===== src/rtl/hazard_ctrl_v2.sv =====
// Pipeline hazard controller for the F/D/E/MEM/WB core: operand forwarding, load-use
// stall, multi-cycle execute stall and redirect flush window. Optional macro HAZ_PERF_CNT_EN.
module hazard_ctrl_v2 #(
  parameter int RIDX_W    = 5,
  parameter int MD_LAT    = 4,
  parameter int REDIR_CYC = 1
) (
  input  logic              i_clk,
  input  logic              i_rst_n,
  input  logic [RIDX_W-1:0] i_rs1idx_d,
  input  logic [RIDX_W-1:0] i_rs2idx_d,
  input  logic [RIDX_W-1:0] i_rs1idx_e,
  input  logic [RIDX_W-1:0] i_rs2idx_e,
  input  logic [RIDX_W-1:0] i_rdidx_e,
  input  logic              i_rdwen_e,
  input  logic              i_rdren_e,
  input  logic [RIDX_W-1:0] i_rdidx_mem,
  input  logic              i_rdwen_mem,
  input  logic              i_rdren_mem,
  input  logic [RIDX_W-1:0] i_rdidx_wb,
  input  logic              i_rdwen_wb,
  input  logic              i_md_start_e,
  input  logic              i_exu_jump,
  output logic [1:0]        o_fwd_rs1_e,
  output logic [1:0]        o_fwd_rs2_e,
  output logic              o_fwd_rs1_d,
  output logic              o_fwd_rs2_d,
  output logic              o_stall_f,
  output logic              o_stall_d,
  output logic              o_stall_e,
  output logic              o_flush_f,
  output logic              o_flush_d,
  output logic              o_flush_e,
  output logic              o_md_done,
  output logic              o_busy,
  output logic [1:0]        o_state,
  output logic [31:0]       o_stall_cycles,
  output logic [31:0]       o_flush_events
);

  typedef enum logic [1:0] {
    RUN     = 2'd0,
    MD_WAIT = 2'd1,
    REDIR   = 2'd2
  } state_t;

  // Counter preload values: the entry cycle itself is the first stall/flush cycle.
  localparam logic [7:0] MD_INIT    = (MD_LAT == 2) ? 8'd0 : 8'(MD_LAT - 2);
  localparam logic [7:0] REDIR_INIT = (REDIR_CYC > 1) ? 8'(REDIR_CYC - 2) : 8'd0;
  localparam bit         REDIR_MULTI = (REDIR_CYC > 1);

  state_t     state_q, state_nxt;
  logic [7:0] cnt_q, cnt_nxt;

  logic [1:0] fwd_rs1_e_c, fwd_rs2_e_c;
  logic       fwd_rs1_d_c, fwd_rs2_d_c;
  logic       stall_f_c, stall_d_c, stall_e_c;
  logic       flush_f_c, flush_d_c, flush_e_c;
  logic       md_done_c, lu;

  // Index 0 is the hardwired zero register and never produces a hazard.
  function automatic logic hit(input logic [RIDX_W-1:0] src,
                               input logic [RIDX_W-1:0] dst,
                               input logic              wen);
    return (src != '0) && wen && (src == dst);
  endfunction

  function automatic logic [1:0] fwd_sel(input logic [RIDX_W-1:0] src);
    if (hit(src, i_rdidx_mem, i_rdwen_mem))     return 2'b10;
    else if (hit(src, i_rdidx_wb, i_rdwen_wb))  return 2'b01;
    else                                        return 2'b00;
  endfunction

  always_comb begin
    fwd_rs1_e_c = fwd_sel(i_rs1idx_e);
    fwd_rs2_e_c = fwd_sel(i_rs2idx_e);
    fwd_rs1_d_c = hit(i_rs1idx_d, i_rdidx_mem, i_rdwen_mem) && !i_rdren_mem;
    fwd_rs2_d_c = hit(i_rs2idx_d, i_rdidx_mem, i_rdwen_mem) && !i_rdren_mem;
    // A load still in MEM blocks D regardless of its write enable.
    lu = (i_rdren_e && (hit(i_rs1idx_d, i_rdidx_e, i_rdwen_e) ||
                        hit(i_rs2idx_d, i_rdidx_e, i_rdwen_e))) ||
         (i_rdren_mem && (hit(i_rs1idx_d, i_rdidx_mem, 1'b1) ||
                          hit(i_rs2idx_d, i_rdidx_mem, 1'b1)));
  end

  always_ff @(posedge i_clk) begin
    if (!i_rst_n) begin
      state_q <= RUN;
      cnt_q   <= 8'd0;
    end else begin
      state_q <= state_nxt;
      cnt_q   <= cnt_nxt;
    end
  end

  always_comb begin
    state_nxt = state_q;
    cnt_nxt   = cnt_q;
    stall_f_c = 1'b0;
    stall_d_c = 1'b0;
    stall_e_c = 1'b0;
    flush_f_c = 1'b0;
    flush_d_c = 1'b0;
    flush_e_c = 1'b0;
    md_done_c = 1'b0;
    case (state_q)
      RUN: begin
        if (i_md_start_e) begin
          {stall_f_c, stall_d_c, stall_e_c} = 3'b111;
          cnt_nxt   = MD_INIT;
          state_nxt = MD_WAIT;
        end else if (i_exu_jump) begin
          flush_f_c = 1'b1;
          flush_d_c = 1'b1;
          if (REDIR_MULTI) begin
            cnt_nxt   = REDIR_INIT;
            state_nxt = REDIR;
          end
        end else if (lu) begin
          stall_f_c = 1'b1;
          stall_d_c = 1'b1;
          flush_e_c = 1'b1;
        end
      end
      MD_WAIT: begin
        if (cnt_q != 8'd0) begin
          {stall_f_c, stall_d_c, stall_e_c} = 3'b111;
          cnt_nxt = cnt_q - 8'd1;
        end else begin
          // Release cycle: E is free again, so a jump resolving now redirects as usual.
          md_done_c = 1'b1;
          state_nxt = RUN;
          if (i_exu_jump) begin
            flush_f_c = 1'b1;
            flush_d_c = 1'b1;
            if (REDIR_MULTI) begin
              cnt_nxt   = REDIR_INIT;
              state_nxt = REDIR;
            end
          end
        end
      end
      REDIR: begin
        flush_d_c = 1'b1;
        if (cnt_q == 8'd0) state_nxt = RUN;
        else               cnt_nxt   = cnt_q - 8'd1;
      end
      default: begin
        state_nxt = RUN;
        cnt_nxt   = 8'd0;
      end
    endcase
  end

  // Every output is forced low while reset is asserted.
  always_comb begin
    o_fwd_rs1_e = i_rst_n ? fwd_rs1_e_c : 2'b00;
    o_fwd_rs2_e = i_rst_n ? fwd_rs2_e_c : 2'b00;
    o_fwd_rs1_d = i_rst_n && fwd_rs1_d_c;
    o_fwd_rs2_d = i_rst_n && fwd_rs2_d_c;
    o_stall_f   = i_rst_n && stall_f_c;
    o_stall_d   = i_rst_n && stall_d_c;
    o_stall_e   = i_rst_n && stall_e_c;
    o_flush_f   = i_rst_n && flush_f_c;
    o_flush_d   = i_rst_n && flush_d_c;
    o_flush_e   = i_rst_n && flush_e_c;
    o_md_done   = i_rst_n && md_done_c;
    o_busy      = i_rst_n && (state_q != RUN);
    o_state     = i_rst_n ? state_q : RUN;
  end

`ifdef HAZ_PERF_CNT_EN
  logic [31:0] stall_cycles_q, flush_events_q;

  always_ff @(posedge i_clk) begin
    if (!i_rst_n) begin
      stall_cycles_q <= 32'd0;
      flush_events_q <= 32'd0;
    end else begin
      if (o_stall_f && (stall_cycles_q != 32'hFFFF_FFFF))
        stall_cycles_q <= stall_cycles_q + 32'd1;
      if (o_flush_f && (flush_events_q != 32'hFFFF_FFFF))
        flush_events_q <= flush_events_q + 32'd1;
    end
  end

  assign o_stall_cycles = stall_cycles_q;
  assign o_flush_events = flush_events_q;
`else
  assign o_stall_cycles = 32'd0;
  assign o_flush_events = 32'd0;
`endif

endmodule

===== config.mk =====
export PLATFORM = asap7
export DESIGN_NAME = hazard_ctrl_v2
export DESIGN_NICKNAME = d
export VERILOG_FILES = /design/src/rtl/hazard_ctrl_v2.sv
export SDC_FILE = /design/constraint.sdc
export NUM_CORES = 1
export LEC_CHECK = 0
export BUFFER_PORTS_ARGS = -buffer_cell BUFx4_ASAP7_75t_R
export CORE_ASPECT_RATIO = 0.7
export CORE_MARGIN = 1
export CORE_UTILIZATION = 45
export CORNER = BC
export DETAILED_ROUTE_END_ITERATION = 8
export PLACE_DENSITY = 0.95
export SETUP_SLACK_MARGIN = 30.0
export SLEW_MARGIN = 20
export SYNTH_ARGS = -nofsm -noshare
export SYNTH_HDL_FRONTEND = slang
export SYNTH_SLANG_ARGS = --single-unit

===== constraint.sdc =====
# times in ps, capacitances in fF
create_clock -name i_clk -period 570 [get_ports i_clk]
set_input_delay 57 -clock i_clk [delete_from_list [all_inputs] [get_ports i_clk]]
set_output_delay 57 -clock i_clk [all_outputs]
set_load 5 [all_outputs]

==> results.txt, run 1 <==
The flow ran to the end, and the final reports show no timing, DRC or antenna violations. TritonCTS built the clock tree. The total power per unit cell area works out to 5420 nW/µm².

The tools report the H-tree depth as 1. Setup repair after global routing left no endpoint under its margin. Global routing used 6.83% of the available tracks across all layers. After clock tree synthesis, the flow added hold-fix buffers numbering 0. Final number of max-transition violations: 0.

The endpoint identified for the worst register-to-register timing path is cnt_q[6]$_SDFFE_PN0P_. The tools report the type of origin of the critical path as a flip-flop. The top-area cell type share of the netlist area was 29.2%; the number of design-rule violations left by the first detailed-router iteration was 24. The wire length of the first global-routing pass is 738 µm, and the detailed-route wire length per cell is 1.58 µm.

The cell depth of the worst hold path was 1. For the count of endpoints failing hold in the final timing report, the log shows 0. The startpoint identified for the worst hold timing path is cnt_q[4]$_SDFFE_PN0P_.

For the DRC violation count after routing, the log shows 0. The worst path in the final design needs a cycle of 300 ps, including I/O delays and setup. The die width works out to 10.5 µm. The layout-stage area growth over the synthesis result came out at 21.7%. The first detailed-routing pass took 3 iterations. Summing every instance area after synthesis gives 22.5 µm². The flip-flop cell with the highest count after synthesis is DFFHQNx1. For this run, the top clock speed supported by timing is 3340 MHz. The synthesized design contains 9 register bits.

For the via count of the first global-routing pass, the log shows 1744. The total cell area at the placement stage is 27.1 µm². The die area is 82.8 µm², and the overflow left after global routing is 0.

The quantity of gates resized following cts is 0, and the clock slew at the register clock pins of the worst setup and hold paths is 13 ps. Clock tree synthesis found a total of 9 sinks. The tools report the M3 wire length as 188 µm.

The transition time at the pin with the least slew margin was 49.1 ps; the worst-case setup margin in the final layout was 270 ps. The detailed router put a total of 144 µm of wire on M2. The post-layout instance area is 27.4 µm². The tools report the cell at the root of the clock tree as BUFx2. The initial utilization of the core area, before any placement, comes to 47.2%.

Input and output buffers added on the ports amount to 58. The worst slack at placement is 303 ps. The detailed-route via count was 1692.

The number of warning messages in the yosys log is 1. Die boundary height: 7.92 µm. For the worst path arrival time, the log shows 243 ps. The final count of negative-setup-slack endpoints was 0. Sorting the synthesized cells by area gives the leading types as XNOR2x2, BUFx2, DFFHQNx1. Once layout is complete, the utilization of the core stands at 57.4%. Summed over all nets, the half-perimeter wirelength after detailed placement is 445 µm.

The floorplan has 21 rows. The run gives 1.39 mV as the maximum ir drop on the vdd rail. The run gives 2 as the number of buffers on the longest clock path. In the routed layout, each cell is associated on average with a via count of 5.64. Entering global routing, the biggest net connects 18 pins.

For this run, asynchronously set or reset flops after synthesis account for 0%. For the count of antenna diodes in the layout, the log shows 0. For this run, the post-layout net count is 303.

The clock reaches the later pin of the worst-skew pair after 29 ps. During I/O placement, the number of pins put on the boundary was 124. The setup path with the least slack is of type flip-flop to primary output. In this run the critical register-to-register path is launched from cnt_q[0]$_SDFFE_PN0P_.

The post-route fraction of the period consumed by the critical path was 52.6%; the final estimated routing congestion in global placement was 0.549. After clock tree synthesis, the setup repair step added 0 buffers. For the number of standard cells after synthesis, the log shows 203. The clock arrives with 1.45 ps of skew. The core region is 47.8 µm². The most common cell in the synthesized netlist is BUFx2.

Number of clock buffers inserted by TritonCTS: 3. The run gives 17.7 nW as the total leakage power. Type of the worst min-delay path: flip-flop to flip-flop. The share of synthesized area occupied by flip-flops and latches was 11.6%. Number of inserted filler cells in the final layout: 257. The post-detailed-route count of antenna-violating nets was 0; the largest fanout on the critical path was 6.

Summed over all nets, wire length on M4 after detailed routing comes to 78 µm. Data on the critical path is required at its endpoint by 513 ps. The final sum of negative setup slack came out at 0 ps. The relative max-transition margin was 84.7%; the share of cells above drive strength 1 was 47.7%. The path depth of the worst reg2reg path was 5.

The final layout contains routed wiring with a total length of 474 µm. By count the netlist is led by BUFx2, XNOR2x2, INVx1. The biggest area contributor in the post-synthesis netlist is XNOR2x2. The tools report the slack of the worst reg-to-reg path as 354 ps.

Critical path capture point type: a primary output. For hold timing, the worst endpoint is cnt_q[4]$_SDFFE_PN0P_. The post-synthesis area per instance came out at 0.111 µm². For the number of max-cap violations, the log shows 0. The number of different library cells used by synthesis comes to 28.
==> critical path, stage by stage, from the launching register on <==
cell	delay [ps]
DFFHQNx1	52
AND5x2	37
AND5x2	39
NOR2x1	18
AO32x1	26
OR2x2	17
BUFx4	22
==> worst max path at each step <==
stage | start | end | slack (ps)
final | cnt_q[0]$_SDFFE_PN0P_ | o_stall_d | 270
after CTS | cnt_q[0]$_SDFFE_PN0P_ | o_stall_d | 271
after detailed placement | cnt_q[0]$_SDFFE_PN0P_ | o_stall_d | 303
after global placement | cnt_q[0]$_SDFFE_PN0P_ | o_stall_d | 308
after floorplan | cnt_q[0]$_SDFFE_PN0P_ | o_stall_f | 304
after global routing | cnt_q[0]$_SDFFE_PN0P_ | o_stall_d | 264
==> per-layer routing <==
layer	vias to the layer above	global-route usage, %	share of wire (%)
M6	0	0	0
M7	-	0	0
M3	170	12.3	40
M1	659	-	-
M5	0	4.27	14
M4	77	6.13	16
M2	786	11.5	30
==> registers in the layout, summed over array words and instances (netlist names) <==
signal and flops:
cnt_q 8, state_q 1
==> metrics by stage <==
step | hold WS [ps] | total power, W | std cells
after floorplan | 35.7 | 0.000120 | 267
after global placement | 37.7 | 0.000130 | 296
after detailed placement | 37.5 | 0.000131 | 296
after CTS | 38.3 | 0.000148 | 300
after global routing | 39.2 | 0.000153 | 300
final | 38.8 | 0.000149 | 300
==> power by group <==
group          internal, W  switching, W  leakage [nW]
logic            0.0000452     0.0000487          16.1
clock network   0.00000927    0.00000842         0.174
registers        0.0000311    0.00000597          1.46
==> kinds of logic after synthesis <==
logic type                synth area share (%)
xor gates and xnor gates                  29.2
other                                    0.194
and+or+nand+nor                           22.1
buffers and inverters                     26.2
DFF                                       11.6
AOI/OAI and AO/OA                         10.7
==> area by class of cell <==
class / count / area [µm²] / share of cell area [%]
multi-input combinational: 109 / 14.0 / 50.9
timing repair buffer: 58 / 5.92 / 21.6
tie: 65 / 2.84 / 10.4
sequential: 9 / 2.62 / 9.56
tap: 42 / 1.22 / 4.46
inverter: 13 / 0.569 / 2.07
clock buffer: 4 / 0.292 / 1.06
==> cells in the final DEF, fill, tap and decap left out, drive strengths merged, types with 4 or more instances in the layout <==
cell type	instances
XNOR2	41
OAI21	4
NOR2	5
AND3	11
AND5	6
DFFHQN	9
AND4	9
INV	13
AND2	8
BUF	62
OR5	4
TIELO	65
OA21	6
(Power assumes the default switching activity.)
==> run 2, diff against run 1 <==
--- a/config.mk
+++ b/config.mk
@@ -8,10 +8,10 @@
 export BUFFER_PORTS_ARGS = -buffer_cell BUFx4_ASAP7_75t_R
 export CORE_ASPECT_RATIO = 0.7
 export CORE_MARGIN = 1
-export CORE_UTILIZATION = 45
+export CORE_UTILIZATION = 40
 export CORNER = BC
 export DETAILED_ROUTE_END_ITERATION = 8
-export PLACE_DENSITY = 0.95
+export PLACE_DENSITY = 0.91
 export SETUP_SLACK_MARGIN = 30.0
 export SLEW_MARGIN = 20
 export SYNTH_ARGS = -nofsm -noshare
==> constraint.sdc (replaced) <==
# times in ps, capacitances in fF
create_clock -name i_clk -period 269 [get_ports i_clk]
set_input_delay 26.9 -clock i_clk [delete_from_list [all_inputs] [get_ports i_clk]]
set_output_delay 26.9 -clock i_clk [all_outputs]
set_load 5 [all_outputs]
==> results.txt, run 2 (same netlist as run 1, synthesis figures left out) <==
The flow ran to the end, and the final reports show no timing, DRC or antenna violations. The region available for standard cell placement spans 52.9 µm². The share of cells above drive strength 1 was 50.6%. The min-delay analysis places its worst path in the category input pin to flip-flop. At the worst endpoint, the arrival time is 218 ps. The delay contributed by the slowest stage of the critical path works out to 44 ps. Number of optimization iterations in the first detailed-route pass: 4. The run gives 0 as the final count of negative-setup-slack endpoints. After layout, the worst path uses 91.1% of the clock period. The register with the most flip-flops in the layout has 8 of them. The clock slew at the register clock pins of the worst setup and hold paths came out at 13 ps.

At the end of routability-driven placement, the weighted congestion stood at 0.517. Of all nets on the critical path, the largest fanout is 5. For the floorplan row count, the log shows 22. The highest-delay cell along the critical path was DFFHQNx2. Counting the buffers created by CTS gives 3.

The logs give 459 µm for the placed wire-length estimate after detailed placement and 0 for the count of antenna diodes in the layout. The transition time at the pin with the least slew margin works out to 51.2 ps. The via count of the first global-routing pass is 1846. Setup repair after global routing could not meet its margin everywhere. For the worst-case setup margin in the final layout, the log shows 23.8 ps.

Derived from the worst setup path, the maximum achievable clock frequency is 4080 MHz. Across the routed clock network, the largest skew measured is 1.48 ps. The area growth from synthesis to layout is 25.5%.

The worst setup path is captured at a primary output. In the routed design, unresolved DRC markers number 0. The CTS sink count came out at 9.

Overflow left after global routing: 0. Prior to clock tree synthesis, the placed netlist has a worst setup slack of 34.0 ps. Power spread over the standard cell area amounts to 11800 nW/µm². The run gives 0 as the final number of max-transition violations. In the layout the commonest cells are TIELOx1, BUFx4, XNOR2x2.

The cell type with the highest occurrence count on the critical path was AND5x2. The ratio of routed vias to standard cells came out at 5.62. Across the run, the number of max-cap violations was 0.

The start-to-end type of the worst setup path is flip-flop to primary output. The final sum of negative setup slack is 0 ps, and the die boundary height is 8.28 µm. The buffer and inverter count on the worst path was 1. Measured against its own limit, the worst slew margin works out to 84.0%. Maximum ir drop on the vdd rail: 3.82 mV. The run gives 0 as the post-detailed-route count of antenna-violating nets. Post-route core utilization: 53.5%. In this run the deepest clock path goes through 2 buffers. After layout, the design draws a total of 0.000333 W. The logs give 6.89% for the overall track demand over capacity in global routing and 18 for the pin count of the biggest net entering global routing.

TritonCTS built the clock tree. The initial standard-cell utilization of the core is 42.6%. The signal on the critical path passes through AND5x2, AND5x2, NOR3x1, OA211x2, OR2x2, BUFx6f. The detailed-route via count is 1737.

The final layout contains routed wiring with a total length of 511 µm. For flop-to-flop paths, the worst setup slack is 60 ps. The first global-routing pass estimated 814 µm of wire. Ranked by flip-flop count, first place goes to cnt_q. Count of input and output buffers: 58.

The insertion delay to the later sink of the worst-skew pair is 29 ps. The die width is 11.0 µm, and the count of endpoints failing hold in the final timing report is 0. For the die area, the log shows 90.8 µm². The analysis attributes to cell leakage a power of 18.7 nW. The largest registers in the layout are cnt_q (8), state_q (1). The tools report the type of origin of the critical path as a flip-flop. For the total of hold buffers inserted after clock tree synthesis, the log shows 0. The detailed-route wire length per cell is 1.65 µm, and the worst-case hold slack is 20.2 ps. The cell family contributing the most delay on the critical path is simple AND/OR/NAND/NOR gates.

Data on the critical path is required at its endpoint by 242 ps. CTS placed an instance of BUFx2 at the clock tree root. At the end of the flow, the number of nets in the layout was 310.

The tools report the H-tree depth as 1. The worst path in the final design needs a cycle of 245 ps, including I/O delays and setup. Number of design-rule violations left by the first detailed-router iteration: 1. Leaving out fill and tap cells, the most frequent cell in the layout is TIELOx1. Count of pins on the block boundary: 124.
## run 2: cell count changes in the layout (fill, tap and decap cells not counted), sizes merged
cell / delta
BUF: +7
## run 2: report_power, final
group	internal (W)	switching [W]	leakage, nW
Clock	0.0000196	0.0000175	0.174
Combinational	0.000108	0.000111	17.0
Sequential	0.0000667	0.0000106	1.54
## run 2: worst reg2reg max path, delay by kind of cell (launching register included)
| family | cells | stage delay [ps] |
|---|---|---|
| buffers and inverters | 2 | 32 |
| and+or+nand+nor | 3 | 106 |
| AOI/OAI and AO/OA | 1 | 11 |
| DFF | 1 | 49 |
## run 2: timing repair
item                                    in CTS  in global routing
setup buffers                                4                  3
endpoints found under the hold margin        0                  0
endpoints found under the setup margin       5                  2
pin swaps                                    4                  2
resized for setup                            8                  0
## run 2: per-stage QoR
step,cell area [µm²],std cells
after floorplan,25.3,267
after global placement,27.2,298
after detailed placement,27.2,298
after CTS,28.0,306
after global routing,28.3,309
final,28.3,309
## run 2: final timing paths
path,end,startpoint,cells after the start
worst max-delay path,o_stall_f,cnt_q[1]$_SDFFE_PN0P_,6
worst min-delay path,cnt_q[7]$_SDFFE_PN0P_,i_md_start_e,3
worst max register to register,cnt_q[6]$_SDFFE_PN0P_,state_q[0]$_SDFFE_PN0P_,6
worst min register to register,cnt_q[4]$_SDFFE_PN0P_,cnt_q[4]$_SDFFE_PN0P_,1
## run 2: area by class of cell
class	instances	area, µm²
Sequential cell	9	2.65
Fill cell	281	24.6
Tap cell	44	1.28
Tie cell	65	2.84
Inverter	13	0.583
Multi-Input combinational cell	109	14.0
Timing Repair Buffer	65	6.62
Clock buffer	4	0.292
## run 2: layer usage
layer / vias to the layer above / GRT usage (%) / wire length, µm
M1: 673 / - / -
M2: 823 / 12.3 / 164
M3: 165 / 13.6 / 230
M4: 76 / 4.81 / 67
M5: 0 / 3.13 / 48
M6: 0 / 0 / 0
M7: - / 0 / 0
==> run 3, diff against run 2 <==
--- a/config.mk
+++ b/config.mk
@@ -10,6 +10,7 @@
 export CORE_MARGIN = 1
 export CORE_UTILIZATION = 40
 export CORNER = BC
+export CTS_BUF_LIST = BUFx8_ASAP7_75t_R
 export DETAILED_ROUTE_END_ITERATION = 8
 export PLACE_DENSITY = 0.91
 export SETUP_SLACK_MARGIN = 30.0
==> results.txt, run 3 (same netlist as run 1, synthesis figures left out) <==
The routed design has 515 µm of wire. The number of clock buffers inserted by TritonCTS is 3, and the number of inserted filler cells in the final layout is 279. The M2 wire length is 160 µm, and the overall power of the completed layout is 0.000368 W.

M3 wire length: 234 µm. Detailed placement finished with a half-perimeter wire length of 459 µm. For the part of the total power dissipated in the clock network, the log shows 19.1%. Internal power comes to 0.000227 W.

The post-layout net count came out at 311. For this run, design rule violations remaining after detail routing come to 0. Detailed routing inserted a total of 1758 vias. For the final estimated routing congestion in global placement, the log shows 0.517. In the global route stage, overall resource usage came out at 6.98%.

For the die area, the log shows 90.8 µm². The tools report the required time of the critical path as 242 ps. At the later pin of the worst-skew pair, clock insertion delay measures 32 ps. The ratio of routed vias to standard cells was 5.67. In this run the static leakage power is 19.1 nW. Once the floorplan was initialized, standard cells occupied 42.6% of the core. The final count of negative-setup-slack endpoints is 0. The multi-input combinational cells in the finished layout cover a total of 14.0 µm². The tools report the reg-to-reg endpoint as cnt_q[6]$_SDFFE_PN0P_.

The worst-case setup margin in the final layout was 21.7 ps; the layout-stage area growth over the synthesis result was 27.2%. In this run the horizontal extent of the chip is 11.0 µm. For the overflow left after global routing, the log shows 0. In the layout the commonest cells are TIELOx1, BUFx4, XNOR2x2. Sequential cells account for 21.1% of the total power.

Die boundary height: 8.28 µm. The register with the most flip-flops in the layout has 8 of them. Counting along the longest clock path gives a buffer depth of 2. The endpoint with the worst hold slack is cnt_q[7]$_SDFFE_PN0P_. The logs give 60 ps for the slack of the worst reg-to-reg path and 9 for the CTS sink count.

Counting flops per register, the top entry is cnt_q. The logs give 0 for the count of antenna diodes in the layout and 2.65 µm² for the sequential cell area. Type of the worst min-delay path: input pin to flip-flop. Post-layout minimum cycle time: 247 ps. The run gives 124 as the count of pins on the block boundary. TritonCTS built the clock tree.

Cells fill 54.2% of the core in the end. The share of total power dissipated in combinational logic is 59.8%. After routing, the total negative slack on setup checks comes to 0 ps. The first global-routing pass estimated 817 µm of wire.

The switching part of the total power was 38.3%. The start-to-end type of the worst setup path was flip-flop to primary output. Most common library cell in the layout ignoring fill and taps: TIELOx1. Clock-pin slew was measured on the worst setup and hold paths at 8 ps. The type of origin of the critical path was a flip-flop. The H-tree depth is 1, and the detailed-route wire length per cell is 1.66 µm. The worst path uses 91.9% of the clock period. The flow ran to the end, and the final reports show no timing, DRC or antenna violations. The core region is 52.9 µm².

For this design the ratio of total power to cell area is 12800 nW/µm². The largest registers in the layout are cnt_q (8), state_q (1). The startpoint identified for the worst register-to-register timing path is state_q[0]$_SDFFE_PN0P_.

Setup repair after global routing could not meet its margin everywhere. Wire segments on M4 add up to 71 µm in the final route. The count of endpoints failing hold in the final timing report is 0.

The first detailed-routing pass took 2 iterations. Across the VDD grid, the largest voltage drop is 3.81 mV. In this run the most critical hold path is launched from i_md_start_e. The transition time at the pin with the least slew margin is 51.2 ps, and the largest clock skew in the final design is 0.621 ps.

The number of design-rule violations left by the first detailed-router iteration is 1, and the worst slack at placement is 34.0 ps. Along the worst path, the maximum fanout reaches 5. Post-detailed-route count of antenna-violating nets: 0. The switching power summed over all nets came out at 0.000141 W. The tree is rooted in a BUFx8. After floorplanning, the core was divided into 22 placement rows. The worst pin sits at a relative slew slack of 84.0%.

Via count of the first global-routing pass: 1840. For the worst setup path, the data arrival time is 220 ps. Measured in cells, the most critical reg-to-reg path has a length of 6. STA classifies the critical path endpoint as a primary output. The number of max-cap violations was 0; the count of input and output buffers was 58. The share of cells above drive strength 1 was 50.4%; the cell depth of the worst hold path was 3.

The run gives 0 as the final number of max-transition violations. Entering global routing, the biggest net connects 18 pins. The run gives 4040 MHz as the fmax.
## run 3: how the worst max path moves through the flow
stage,cells after the start,start,slack (ps),end
floorplan,6,cnt_q[0]$_SDFFE_PN0P_,33,o_stall_f
global placement,6,cnt_q[0]$_SDFFE_PN0P_,37,o_stall_d
detailed placement,6,cnt_q[0]$_SDFFE_PN0P_,34,o_stall_f
CTS,6,cnt_q[1]$_SDFFE_PN0P_,25,o_stall_f
global route,6,cnt_q[1]$_SDFFE_PN0P_,18,o_stall_f
finish,6,cnt_q[1]$_SDFFE_PN0P_,22,o_stall_f
## run 3: per-layer routing
layer,part of all wire (%),up-vias,global-route usage [%]
M6,0,0,0
M5,9.5,0,3.27
M4,14,76,4.94
M3,45,176,13.7
M1,-,675,-
M7,0,-,0
M2,31,831,12.3
## run 3: stage by stage
step                      cell area [µm²]  cells  hold slack, ps
final                                28.7    310            18.5
after global routing                 28.7    310            19.1
after CTS                            28.3    306            18.1
after detailed placement             27.2    298            37.0
after global placement               27.2    298            36.8
after floorplan                      25.3    267            34.1
## run 3: power by group through the flow
stage	clock network [W]	logic, W	registers [W]
after floorplan	0	0.000176	0.0000788
after global routing	0.0000735	0.000228	0.0000783
after detailed placement	0	0.000198	0.0000801
after CTS	0.0000707	0.000212	0.0000774
after global placement	0	0.000196	0.0000797
final	0.0000702	0.000220	0.0000777
## run 3: repair_timing
item	4_1_cts	5_1_grt
endpoints found under the setup margin	5	4
gates resized for setup	8	0
pin swaps	4	2
setup buffers	4	4
hold buffers	0	0
## run 3: layout make-up
cell class	count	share of cell area (%)
well taps	44	4.48
tie cells	65	9.92
inverters	13	2.03
clock buffers	3	1.83
multi-input cells	109	48.9
clock inverters	1	0.153
flip-flops and latches	9	9.26
repair buffers	66	23.4
## run 3: worst max-delay path, stage by stage, from the launching register on
cell and delay (ps):
DFFHQNx2 42, AND5x2 32, AND5x2 32, NOR3x1 16
OA211x2 28, OR2x2 20, BUFx6f 15
